File: src/rtl/mult_div_unit.sv
// ============================================================================
//  Module      : mult_div_unit
//  Description : Iterative 32-bit multiply/divide unit (MULT, MULTU, DIV,
//                DIVU) with HI/LO result registers, MTHI/MTLO write port and
//                a Busy/Done handshake for hazard stalling.
//  Revision    : 1.0 - initial release
// ============================================================================
`default_nettype none

module mult_div_unit (
    input  logic        CLK,
    input  logic        RSTn,
    input  logic        Start,
    input  logic [1:0]  Op,
    input  logic [31:0] A,
    input  logic [31:0] B,
    input  logic        HiWrite,
    input  logic        LoWrite,
    input  logic [31:0] WD,
    output logic        Busy,
    output logic        Done,
    output logic [31:0] HI,
    output logic [31:0] LO
);

    typedef enum logic [1:0] {
        IDLE = 2'd0,
        CALC = 2'd1,
        FIX  = 2'd2
    } state_t;

    state_t      state;
    state_t      state_next;

    logic [5:0]  count;
    logic [1:0]  op_q;
    logic        sign_a;
    logic        sign_b;
    logic        div_zero;
    logic [31:0] a_orig;
    // Multiplicand for MULT*, divisor for DIV*
    logic [31:0] opnd;
    // MULT*: {partial product, remaining multiplier bits}
    // DIV* : {partial remainder, dividend/quotient shift register}
    logic [63:0] acc;

    logic [31:0] a_mag;
    logic [31:0] b_mag;
    logic [32:0] mul_sum;
    logic [63:0] mul_next;
    logic [33:0] div_diff;
    logic [63:0] div_next;
    logic        neg_res;
    logic        neg_rem;
    logic [63:0] prod;
    logic [31:0] quo;
    logic [31:0] rem;
    logic [31:0] hi_res;
    logic [31:0] lo_res;

    // Operand magnitudes: signed ops strip the sign, unsigned ops pass through
    always_comb begin
        a_mag = A;
        b_mag = B;
        if (!Op[0]) begin
            if (A[31]) a_mag = -A;
            if (B[31]) b_mag = -B;
        end
    end

    // One shift-add step and one restoring-divide step, plus FIX-cycle results
    always_comb begin
        mul_sum  = {1'b0, acc[63:32]} + (acc[0] ? {1'b0, opnd} : 33'd0);
        mul_next = {mul_sum, acc[31:1]};

        // Trial subtract of the divisor from {remainder, next dividend bit};
        // bit 33 set means it borrowed and the remainder is restored
        div_diff = {1'b0, acc[63:31]} - {2'b00, opnd};
        if (div_diff[33])
            div_next = {acc[62:0], 1'b0};
        else
            div_next = {div_diff[31:0], acc[30:0], 1'b1};

        neg_res = !op_q[0] && (sign_a ^ sign_b);
        neg_rem = !op_q[0] && sign_a;
        prod    = neg_res ? -acc : acc;
        quo     = neg_res ? -acc[31:0] : acc[31:0];
        rem     = neg_rem ? -acc[63:32] : acc[63:32];

        if (op_q[1]) begin
            hi_res = div_zero ? a_orig : rem;
            lo_res = div_zero ? 32'hFFFF_FFFF : quo;
        end else begin
            hi_res = prod[63:32];
            lo_res = prod[31:0];
        end
    end

    // State register
    always_ff @(posedge CLK) begin
        if (!RSTn) state <= IDLE;
        else       state <= state_next;
    end

    // Next-state logic: 32 CALC iterations, then a single FIX cycle
    always_comb begin
        state_next = state;
        case (state)
            IDLE:    if (Start) state_next = CALC;
            CALC:    if (count == 6'd31) state_next = FIX;
            FIX:     state_next = IDLE;
            default: state_next = IDLE;
        endcase
    end

    // Datapath, HI/LO registers and handshake outputs
    always_ff @(posedge CLK) begin
        if (!RSTn) begin
            count    <= 6'd0;
            op_q     <= 2'b00;
            sign_a   <= 1'b0;
            sign_b   <= 1'b0;
            div_zero <= 1'b0;
            a_orig   <= 32'd0;
            opnd     <= 32'd0;
            acc      <= 64'd0;
            HI       <= 32'd0;
            LO       <= 32'd0;
            Busy     <= 1'b0;
            Done     <= 1'b0;
        end else begin
            Busy <= (state_next != IDLE);
            Done <= (state == FIX);
            case (state)
                IDLE: begin
                    // Direct writes only while idle; a same-cycle Start still
                    // launches and its result overwrites these at FIX
                    if (HiWrite) HI <= WD;
                    if (LoWrite) LO <= WD;
                    if (Start) begin
                        op_q     <= Op;
                        sign_a   <= A[31];
                        sign_b   <= B[31];
                        div_zero <= (B == 32'd0);
                        a_orig   <= A;
                        count    <= 6'd0;
                        if (Op[1]) begin
                            opnd <= b_mag;
                            acc  <= {32'd0, a_mag};
                        end else begin
                            opnd <= a_mag;
                            acc  <= {32'd0, b_mag};
                        end
                    end
                end
                CALC: begin
                    count <= count + 6'd1;
                    acc   <= op_q[1] ? div_next : mul_next;
                end
                FIX: begin
                    HI <= hi_res;
                    LO <= lo_res;
                end
                default: ;
            endcase
        end
    end

endmodule

`default_nettype wire
File: config.mk
export PLATFORM = ihp-sg13g2
export DESIGN_NAME = mult_div_unit
export DESIGN_NICKNAME = d
export VERILOG_FILES = /design/src/rtl/mult_div_unit.sv
export SDC_FILE = /design/constraint.sdc
export NUM_CORES = 1
export LEC_CHECK = 0
export BUFFER_PORTS_ARGS = -buffer_cell sg13g2_buf_4
export CAP_MARGIN = 40
export CORE_MARGIN = 25
export CORE_UTILIZATION = 60
export DETAILED_ROUTE_END_ITERATION = 12
export PLACE_DENSITY_LB_ADDON = 0.08
export SLEW_MARGIN = 40
export SYNTH_ARGS = -nofsm -noshare
export SYNTH_HDL_FRONTEND = slang
export SYNTH_SLANG_ARGS = --single-unit
File: constraint.sdc
create_clock -name CLK -period 2.7 [get_ports CLK]
set_clock_uncertainty 0.1 [all_clocks]
set_input_delay 0.135 -clock CLK [delete_from_list [all_inputs] [get_ports CLK]]
set_output_delay 0.135 -clock CLK [all_outputs]
set_load 0.01 [all_outputs]
==> results of run 1 <==
[metal layers]
layer	track usage, %	part of all wire [%]
Metal5	0.0650	0.39
Metal4	1.07	9.8
Metal3	24.8	45
Metal2	35.8	44
[final timing paths]
check	slack (ns)	endpoint
worst min register to register	0.20	a_orig[19]
worst min-delay path	0.03	LO[24]
worst max-delay path	0.09	acc[59]
worst max register to register	0.09	acc[59]
[logic make-up (layout without fill, tap and decap cells)]
group	count (synthesis)	after routing	synth area share (%)
AOI/OAI and AO/OA	719	719	21.1
xor gates and xnor gates	246	246	10.4
buffers and inverters	431	678	9.66
DFF	206	206	29.4
muxes	80	80	4.23
other	1	206	0.0212
and+or+nand+nor	1020	1020	25.1
[registers in the layout, indices dropped and copies added, names as in the netlist]
register / count
Done: 1
opnd: 32
sign_a: 1
acc: 64
count: 6
state: 2
Busy: 1
LO: 32
HI: 32
sign_b: 1
a_orig: 31
op_q: 2
div_zero: 1
[cell type report]
type / count / area, sq um / share of cell area, %
clock inverter: 1 / 7.26 / 0.0181
timing repair buffer: 559 / 5830 / 14.5
inverter: 85 / 463 / 1.15
tie: 206 / 1500 / 3.72
clock buffer: 33 / 1390 / 3.45
multi-input combinational: 2065 / 20900 / 52.1
sequential: 206 / 10100 / 25.1
[critical path, stage by stage (launching register included)]
cell and delay [ns]:
dfrbpq_1 0.25, a21o_1 0.15, a221oi_1 0.14, buf_2 0.13, o21ai_1 0.13, a221oi_1 0.25
a21oi_2 0.16, a22oi_1 0.22, o21ai_1 0.13, a221oi_1 0.23, or4_1 0.22, nand4_1 0.17
a21o_1 0.16, nand4_1 0.04
[synth_stat cells]
cell / count
a21o_1: 25
a21oi_1: 245
a21oi_2: 1
a221oi_1: 95
a22oi_1: 61
and2_1: 43
and3_1: 17
and4_1: 4
buf_1: 273
buf_16: 1
buf_2: 47
buf_4: 21
buf_8: 4
dfrbpq_1: 206
inv_1: 85
mux2_1: 80
nand2_1: 276
nand2b_1: 113
nand3_1: 61
nand3b_1: 9
nand4_1: 28
nor2_1: 288
nor2b_1: 41
nor2b_2: 1
nor3_1: 64
nor3_2: 2
nor4_1: 30
nor4_2: 7
o21ai_1: 292
or2_1: 21
or3_1: 10
or4_1: 5
tiehi: 1
xnor2_1: 175
xor2_1: 71
[power by group]
part	switching, W	internal [W]
combinational	0.00105	0.000736
clock	0.000955	0.00163
sequential	0.000149	0.00435
total	0.00215	0.00672
[stage by stage]
step | setup WS [ns] | hold slack (ns)
CTS | 0.0163 | 0.000263
detailed placement | 0.0313 | 0.193
global route | 0.00434 | 0.00744
floorplan | 0.454 | 0.141
global placement | 0.0636 | 0.189
finish | 0.0875 | 0.0299
[placed cells by master (no fill, tap or decap), types with 17 or more instances in the layout]
| master | count |
|---|---|
| buf_2 | 22 |
| and3_1 | 17 |
| xor2_1 | 71 |
| a21o_1 | 25 |
| buf_1 | 317 |
| a21oi_1 | 245 |
| or2_1 | 21 |
| and2_1 | 43 |
| nand2_1 | 276 |
| nand4_1 | 28 |
| buf_4 | 171 |
| xnor2_1 | 175 |
| nor4_1 | 27 |
| nor2b_1 | 41 |
| nor2_1 | 288 |
| o21ai_1 | 292 |
| tiehi | 206 |
| a221oi_1 | 95 |
| a22oi_1 | 61 |
| nor3_1 | 63 |
| dfrbpq_1 | 206 |
| buf_16 | 29 |
| nand2b_1 | 113 |
| inv_1 | 85 |
| nand3_1 | 61 |
| dlygate4sd3_1 | 46 |
| mux2_1 | 80 |
[timing repair]
action                                  in CTS  in global routing
setup buffers                                0                  5
resized for setup                            0                  7
hold buffers                                46                  0
endpoints found under the setup margin       0                 42
hold endpoints to repair                    49                  0
==> impl_metrics.ini, run 1 <==
[synthesis]
synth_cell_types = 35
synth_seq_cells = 206
yosysSeqAreaShare_pct = 29.4
synth_area_leaders = dfrbpq_1 29%, o21ai_1 7.7%, xnor2_1 7.4%
synth_top_cell_area_share_pct = 29.4
netlist_area_sq_mm = 0.0343
netlist_instances = 2703
synth_area_per_cell_sq_um = 12.7
synth_warnings = 1
synth_largest_area_cell = dfrbpq_1

[timing]
fmax_mhz = 383
rsz0062_at_grt = false
finalSetupViolCount = 0
drv_fanout = 0
tns_ns = 0
drv_slew = 0
tightest_slew_ns = 0.581
hold_viol_final = 0
slew_headroom_pct = 76.8
period_share_pct = 96.8
fin_crit_ns = 2.61

[clock_tree]
clk_pin_slew_worst_paths_ns = 0.03
clkLatencyLatePin_ns = 0.32
cts_inserted_buffers = 31
cts-htree-levels = 2
cts_tree = built
clockBufferDepth = 3
cts_root_buffer = buf_8
cts.sinks = 206

[routing]
dr_wl_metal4_um = 9860
wl_per_cell_um = 31.9
wl_metal3_um = 45700
drtAntennaViolNets = 0
drtIter0Drc = 2043
route.detailed.drc = 0
drt-metal2-wl_um = 44600
detail_route.first_pass.iterations = 5
routed_wl_um = 101000
viasPerCell = 6.70
num_vias = 21100

[setup_path]
worstPathArrival_ns = 2.71
rr_worst_depth = 13
cp.required_ns = 2.79
critPathKind = register to register
r2r_start = acc[33]
setup.worst_path.end_class = register
startpoint = acc[33]
start_kind = register
cp_max_fo = 7

[cells_and_area]
nFillCells = 2740
num-nets-final = 3257
area_growth_pct = 17.2
stdcell_area_sq_mm = 0.0402
stdcell_count = 3155
drive_above_1_share_pct = 7.77
fin_util_pct = 71.9
diodes = 0

[power]
p_leak_nw = 1210
powerDensity_mw_per_mm2 = 221
ir_worst_vdd_mv = 5.23
p_total_w = 0.00888

[placed_design]
gp_congestion = 0.608
placed_cell_area_sq_mm = 0.0380
port_buffers = 168
dp_cells = 3070
place_hpwl_um = 82600

[floorplan]
core_area_sq_mm = 0.0559
io_pins = 169
die_h_um = 289
die_area_sq_mm = 0.0836
fp.dieW_um = 289
taps = 0
start_util_pct = 61.4
num_rows = 62

[hold_path]
hold_start = WD[24]
min_path_type = primary input to register
hold_depth = 4

[global_routing]
antenna_found_initial = 0
grt_pass1_wl_um = 149000
grt_overflow = 0
track_usage_pct = 15.1
grt_pass1_vias = 20200
grt_max_degree = 9

[outcome]
status = completed

[flow_run]
cap_viol_max_count = 0
(Power assumes the default switching activity.)
==> inputs of run 2 (changes only) <==
- BUFFER_PORTS_ARGS: -buffer_cell sg13g2_buf_4 -> -buffer_cell sg13g2_buf_2
==> impl_metrics.ini, run 2 (same netlist as run 1, synthesis figures left out) <==
[timing]
hold_viol_final = 0
finalSetupViolCount = 0
period_share_pct = 96.9
drv_fanout = 0
fin_ws_ns = 0.0835
rsz0062_at_grt = true
slew_headroom_pct = 73.3
fmax_mhz = 382
tightest_slew_ns = 0.670
fin_crit_ns = 2.62
drv_slew = 0

[power]
clkPwrFrac_pct = 29.7
seqPwrFrac_pct = 50.7
combinationalPowerShare_pct = 19.6
p_sw_w = 0.00218
powerDensity_mw_per_mm2 = 225
internal-power_w = 0.00666
ir_worst_vdd_mv = 19.6
p_leak_nw = 1230
swShare_pct = 24.7

[routing]
route.detailed.drc = 0
viasPerCell = 6.70
drtAntennaViolNets = 0
detail_route.first_pass.iterations = 5
wl_per_cell_um = 31.8
drt-metal2-wl_um = 45300
drtIter0Drc = 2019
num_vias = 21200
wl_metal3_um = 45900
routed_wl_um = 101000
dr_wl_metal4_um = 9030

[placed_design]
gp_congestion = 0.624
place_hpwl_um = 82600
port_buffers = 168
dp_cells = 3086
dp_slack_ns = -0.105

[cells_and_area]
final_common_cell = buf_1
largest_reg_flops = 64
stdcell_count = 3168
regMostFlops = acc
final_cell_mix = 336 x buf_1, 292 x o21ai_1, 287 x nor2_1
diodes = 0
drive_above_1_share_pct = 7.89
num-nets-final = 3270
area_growth_pct = 14.6

[clock_tree]
clkLatencyLatePin_ns = 0.32
cts_inserted_buffers = 31
cts-htree-levels = 2
cts.sinks = 206
clk_pin_slew_worst_paths_ns = 0.03
cts_root_buffer = buf_8
cts_tree = built
clockBufferDepth = 3

[global_routing]
antenna_found_initial = 0
grt_pass1_vias = 20000
track_usage_pct = 15.0
grt_pass1_wl_um = 147000
grt_max_degree = 9
grt_overflow = 0

[hold_path]
whs_endpoint = HI[8]
hold_start = WD[8]
hold_depth = 3
min_path_type = primary input to register

[setup_path]
critPathSlowestCell = dfrbpq_2
worstPathArrival_ns = 2.71
r2r_start = acc[0]
setup.worst_path.end_class = register
cp.required_ns = 2.79
rr_worst_depth = 18
worstPathCellList = buf_8 -> buf_8 -> buf_4 -> buf_2 -> buf_2 -> buf_1 -> nand4_1 -> a22oi_1 -> o21ai_1 -> a21oi_2 -> a22oi_1 -> o21ai_1 -> a221oi_1 -> buf_2 -> or4_1 -> nand4_1 -> a21o_1 -> nand4_1
start_kind = register
reg2reg_to = acc[59]
cp_max_fo = 8
critPathTopFamily = compound AO/OA/AOI/OAI gates
slowest_delay_ns = 0.23
cp.buffers_inverters = 7
worst-r2r-setup-slack_ns = 0.08
critPathKind = register to register

[floorplan]
io_pins = 169
start_util_pct = 61.4
die_area_sq_mm = 0.0836
num_rows = 62
taps = 0
die_h_um = 289
fp.dieW_um = 289
core_area_sq_mm = 0.0559

[outcome]
status = completed

[flow_run]
cap_viol_max_count = 0
## run 2: changes by cell type in the layout (fill, tap and decap cells not counted), sizes merged
| cell | previous run | this run |
|---|---|---|
| buf | 546 | 566 |
| dlygate4sd3 | 46 | 39 |
## run 2: worst max-delay path by stage
stage / start / to / slack [ns] / cells past startpoint
floorplan: opnd[0] / acc[62] / 0.45 / 16
CTS: acc[0] / acc[62] / 0.01 / 16
global route: acc[0] / acc[62] / -0.06 / 16
finish: acc[0] / acc[59] / 0.08 / 18
global placement: acc[0] / acc[62] / 0.20 / 14
detailed placement: acc[0] / acc[62] / -0.11 / 16
## run 2: worst register-to-register path, stage by stage, from the launching register on
cell	delay, ns
dfrbpq_2	0.23
buf_8	0.11
buf_8	0.08
buf_4	0.12
buf_2	0.09
buf_2	0.12
buf_1	0.09
nand4_1	0.09
a22oi_1	0.14
o21ai_1	0.10
a21oi_2	0.13
a22oi_1	0.18
o21ai_1	0.16
a221oi_1	0.10
buf_2	0.12
or4_1	0.22
nand4_1	0.11
a21o_1	0.12
nand4_1	0.08
## run 2: layout make-up
class | instances | area, sq um
inverter | 85 | 463
multi-input combinational | 2065 | 20900
timing repair buffer | 572 | 4930
clock buffer | 33 | 1390
fill | 2865 | 16600
sequential | 206 | 10100
clock inverter | 1 | 7.26
tie | 206 | 1500
## run 2: timing repair
item	in CTS	in global routing
gates resized for setup	1	13
hold buffers	39	0
setup buffers	1	8
setup endpoints to repair	5	16
pin swaps	1	16
endpoints found under the hold margin	38	0
## run 2: power by group through the flow
stage          sequential, W  combinational (W)  clock [W]
2_1_floorplan        0.00443            0.00117          0
3_5_place_dp         0.00452            0.00163          0
6_report             0.00449            0.00173    0.00262
3_3_place_gp         0.00451            0.00160          0
4_1_cts              0.00448            0.00168    0.00260
5_1_grt              0.00450            0.00188    0.00271
## run 2: routing by layer
metal / global-route usage (%) / vias to the layer above / part of all wire, %
Metal5: 0.0853 / - / 0.48
Metal4: 0.790 / 67 / 9.0
Metal3: 24.8 / 1262 / 46
Metal2: 35.4 / 9855 / 45
Metal1: - / 10100 / -
## run 2: per-stage QoR
step	utilization [%]	instance area, sq um	setup TNS, ns	total power, W	hold slack [ns]
2_1_floorplan	-	35800	0	0.00560	0.141
3_3_place_gp	66.4	37100	0	0.00611	0.187
3_5_place_dp	66.4	37100	-0.218	0.00615	0.188
4_1_cts	70.1	39200	0	0.00876	0.00217
5_1_grt	70.3	39300	-0.0705	0.00909	0.00746
6_report	70.3	39300	0	0.00885	0.0271
==> inputs of run 3 (changes only) <==
- SKIP_CTS_REPAIR_TIMING: unset -> 1
- clock period: 2.7 -> 2.6 ns (I/O delays scaled with it)
==> impl_metrics.ini, run 3 (same netlist as run 1, synthesis figures left out) <==
[timing]
hold_ws_ns = 0.00305
tightest_slew_ns = 0.566
fmax_mhz = 397
drv_fanout = 0
hold_viol_final = 0
period_share_pct = 96.8
drv_slew = 0
finalSetupViolCount = 0
fin_crit_ns = 2.52
slew_headroom_pct = 77.4
rsz0062_at_grt = true

[global_routing]
antenna_found_initial = 0
grt_overflow = 0
grt_pass1_wl_um = 146000
grt_max_degree = 9
track_usage_pct = 15.0
grt_pass1_vias = 19800

[floorplan]
taps = 0
die_h_um = 289
die_area_sq_mm = 0.0836
num_rows = 62
core_area_sq_mm = 0.0559
io_pins = 169
fp.dieW_um = 289
start_util_pct = 61.4

[setup_path]
worstPathArrival_ns = 2.59
critPathKind = register to register
setup.worst_path.end_class = register
cp.required_ns = 2.68
start_kind = register
cp_max_fo = 7

[clock_tree]
clockBufferDepth = 3
cts.sinks = 206
clkLatencyLatePin_ns = 0.31
cts_inserted_buffers = 31
cts-htree-levels = 2
cts_tree = built
clk_pin_slew_worst_paths_ns = 0.03
cts_root_buffer = buf_8

[cells_and_area]
regMostFlops = acc
fin_util_pct = 70.6
num-nets-final = 3284
diodes = 0
final_common_cell = buf_1
drive_above_1_share_pct = 8.67
area_growth_pct = 15.0
largest_reg_flops = 64
final_cell_mix = 338 x buf_1, 292 x o21ai_1, 287 x nor2_1

[power]
p_total_w = 0.00920
ir_worst_vdd_mv = 20.2
powerDensity_mw_per_mm2 = 233
p_leak_nw = 1220

[routing]
routed_wl_um = 102000
drtAntennaViolNets = 0
num_vias = 21400
route.detailed.drc = 0
viasPerCell = 6.74
detail_route.first_pass.iterations = 5
drtIter0Drc = 2013
wl_per_cell_um = 32.2

[placed_design]
gp_congestion = 0.608
port_buffers = 168
place_hpwl_um = 83100

[outcome]
status = completed

[flow_run]
cap_viol_max_count = 0

[hold_path]
min_path_type = primary input to register
[run 3: layout make-up]
cell class / instances / area [sq um]
Clock buffer: 33 / 1390
Clock inverter: 1 / 7.26
Fill cell: 2877 / 16500
Inverter: 85 / 463
Multi-Input combinational cell: 2065 / 21000
Sequential cell: 206 / 10100
Tie cell: 206 / 1500
Timing Repair Buffer: 586 / 5020
[run 3: report_power, final]
group / total [W] / internal (W) / switching, W
Combinational: 0.00184 / 0.000714 / 0.00112
Clock: 0.00270 / 0.00170 / 0.00100
Sequential: 0.00466 / 0.00452 / 0.000138
Total: 0.00920 / 0.00693 / 0.00226
[run 3: worst paths after layout]
| kind | slack [ns] | cells past startpoint | from | endpoint |
|---|---|---|---|---|
| worst max-delay path | 0.08 | 14 | acc[43] | acc[59] |
| worst min-delay path | 0.003 | 3 | A[9] | a_orig[9] |
| worst max register to register | 0.08 | 14 | acc[43] | acc[59] |
| worst min register to register | 0.20 | 2 | a_orig[20] | a_orig[20] |
[run 3: critical path, stage by stage (launching register included)]
cell and delay (ns):
dfrbpq_1 0.21, buf_1 0.14, buf_1 0.19, a21oi_1 0.12, or4_1 0.20, o21ai_1 0.10, a22oi_1 0.11, o21ai_1 0.12
a22oi_1 0.17, o21ai_1 0.18, a221oi_1 0.16, or4_1 0.27, nand4_1 0.10, a21o_1 0.12, nand4_1 0.09
[run 3: metal layers]
layer	share of wire (%)	routed length, um	GRT usage (%)
Metal2	45	45900	35.5
Metal3	45	46100	24.7
Metal4	9.3	9510	0.589
Metal5	0.81	832	0.240
[run 3: per-stage QoR]
step | area, sq um | TNS [ns] | instances | setup slack (ns)
detailed placement | 37200 | 0 | 3093 | 0.0486
global placement | 37200 | 0 | 3093 | 0.100
global route | 39500 | -0.176 | 3182 | -0.0645
CTS | 38600 | 0 | 3127 | 0.0394
floorplan | 35800 | 0 | 2908 | 0.354
finish | 39500 | 0 | 3182 | 0.0836
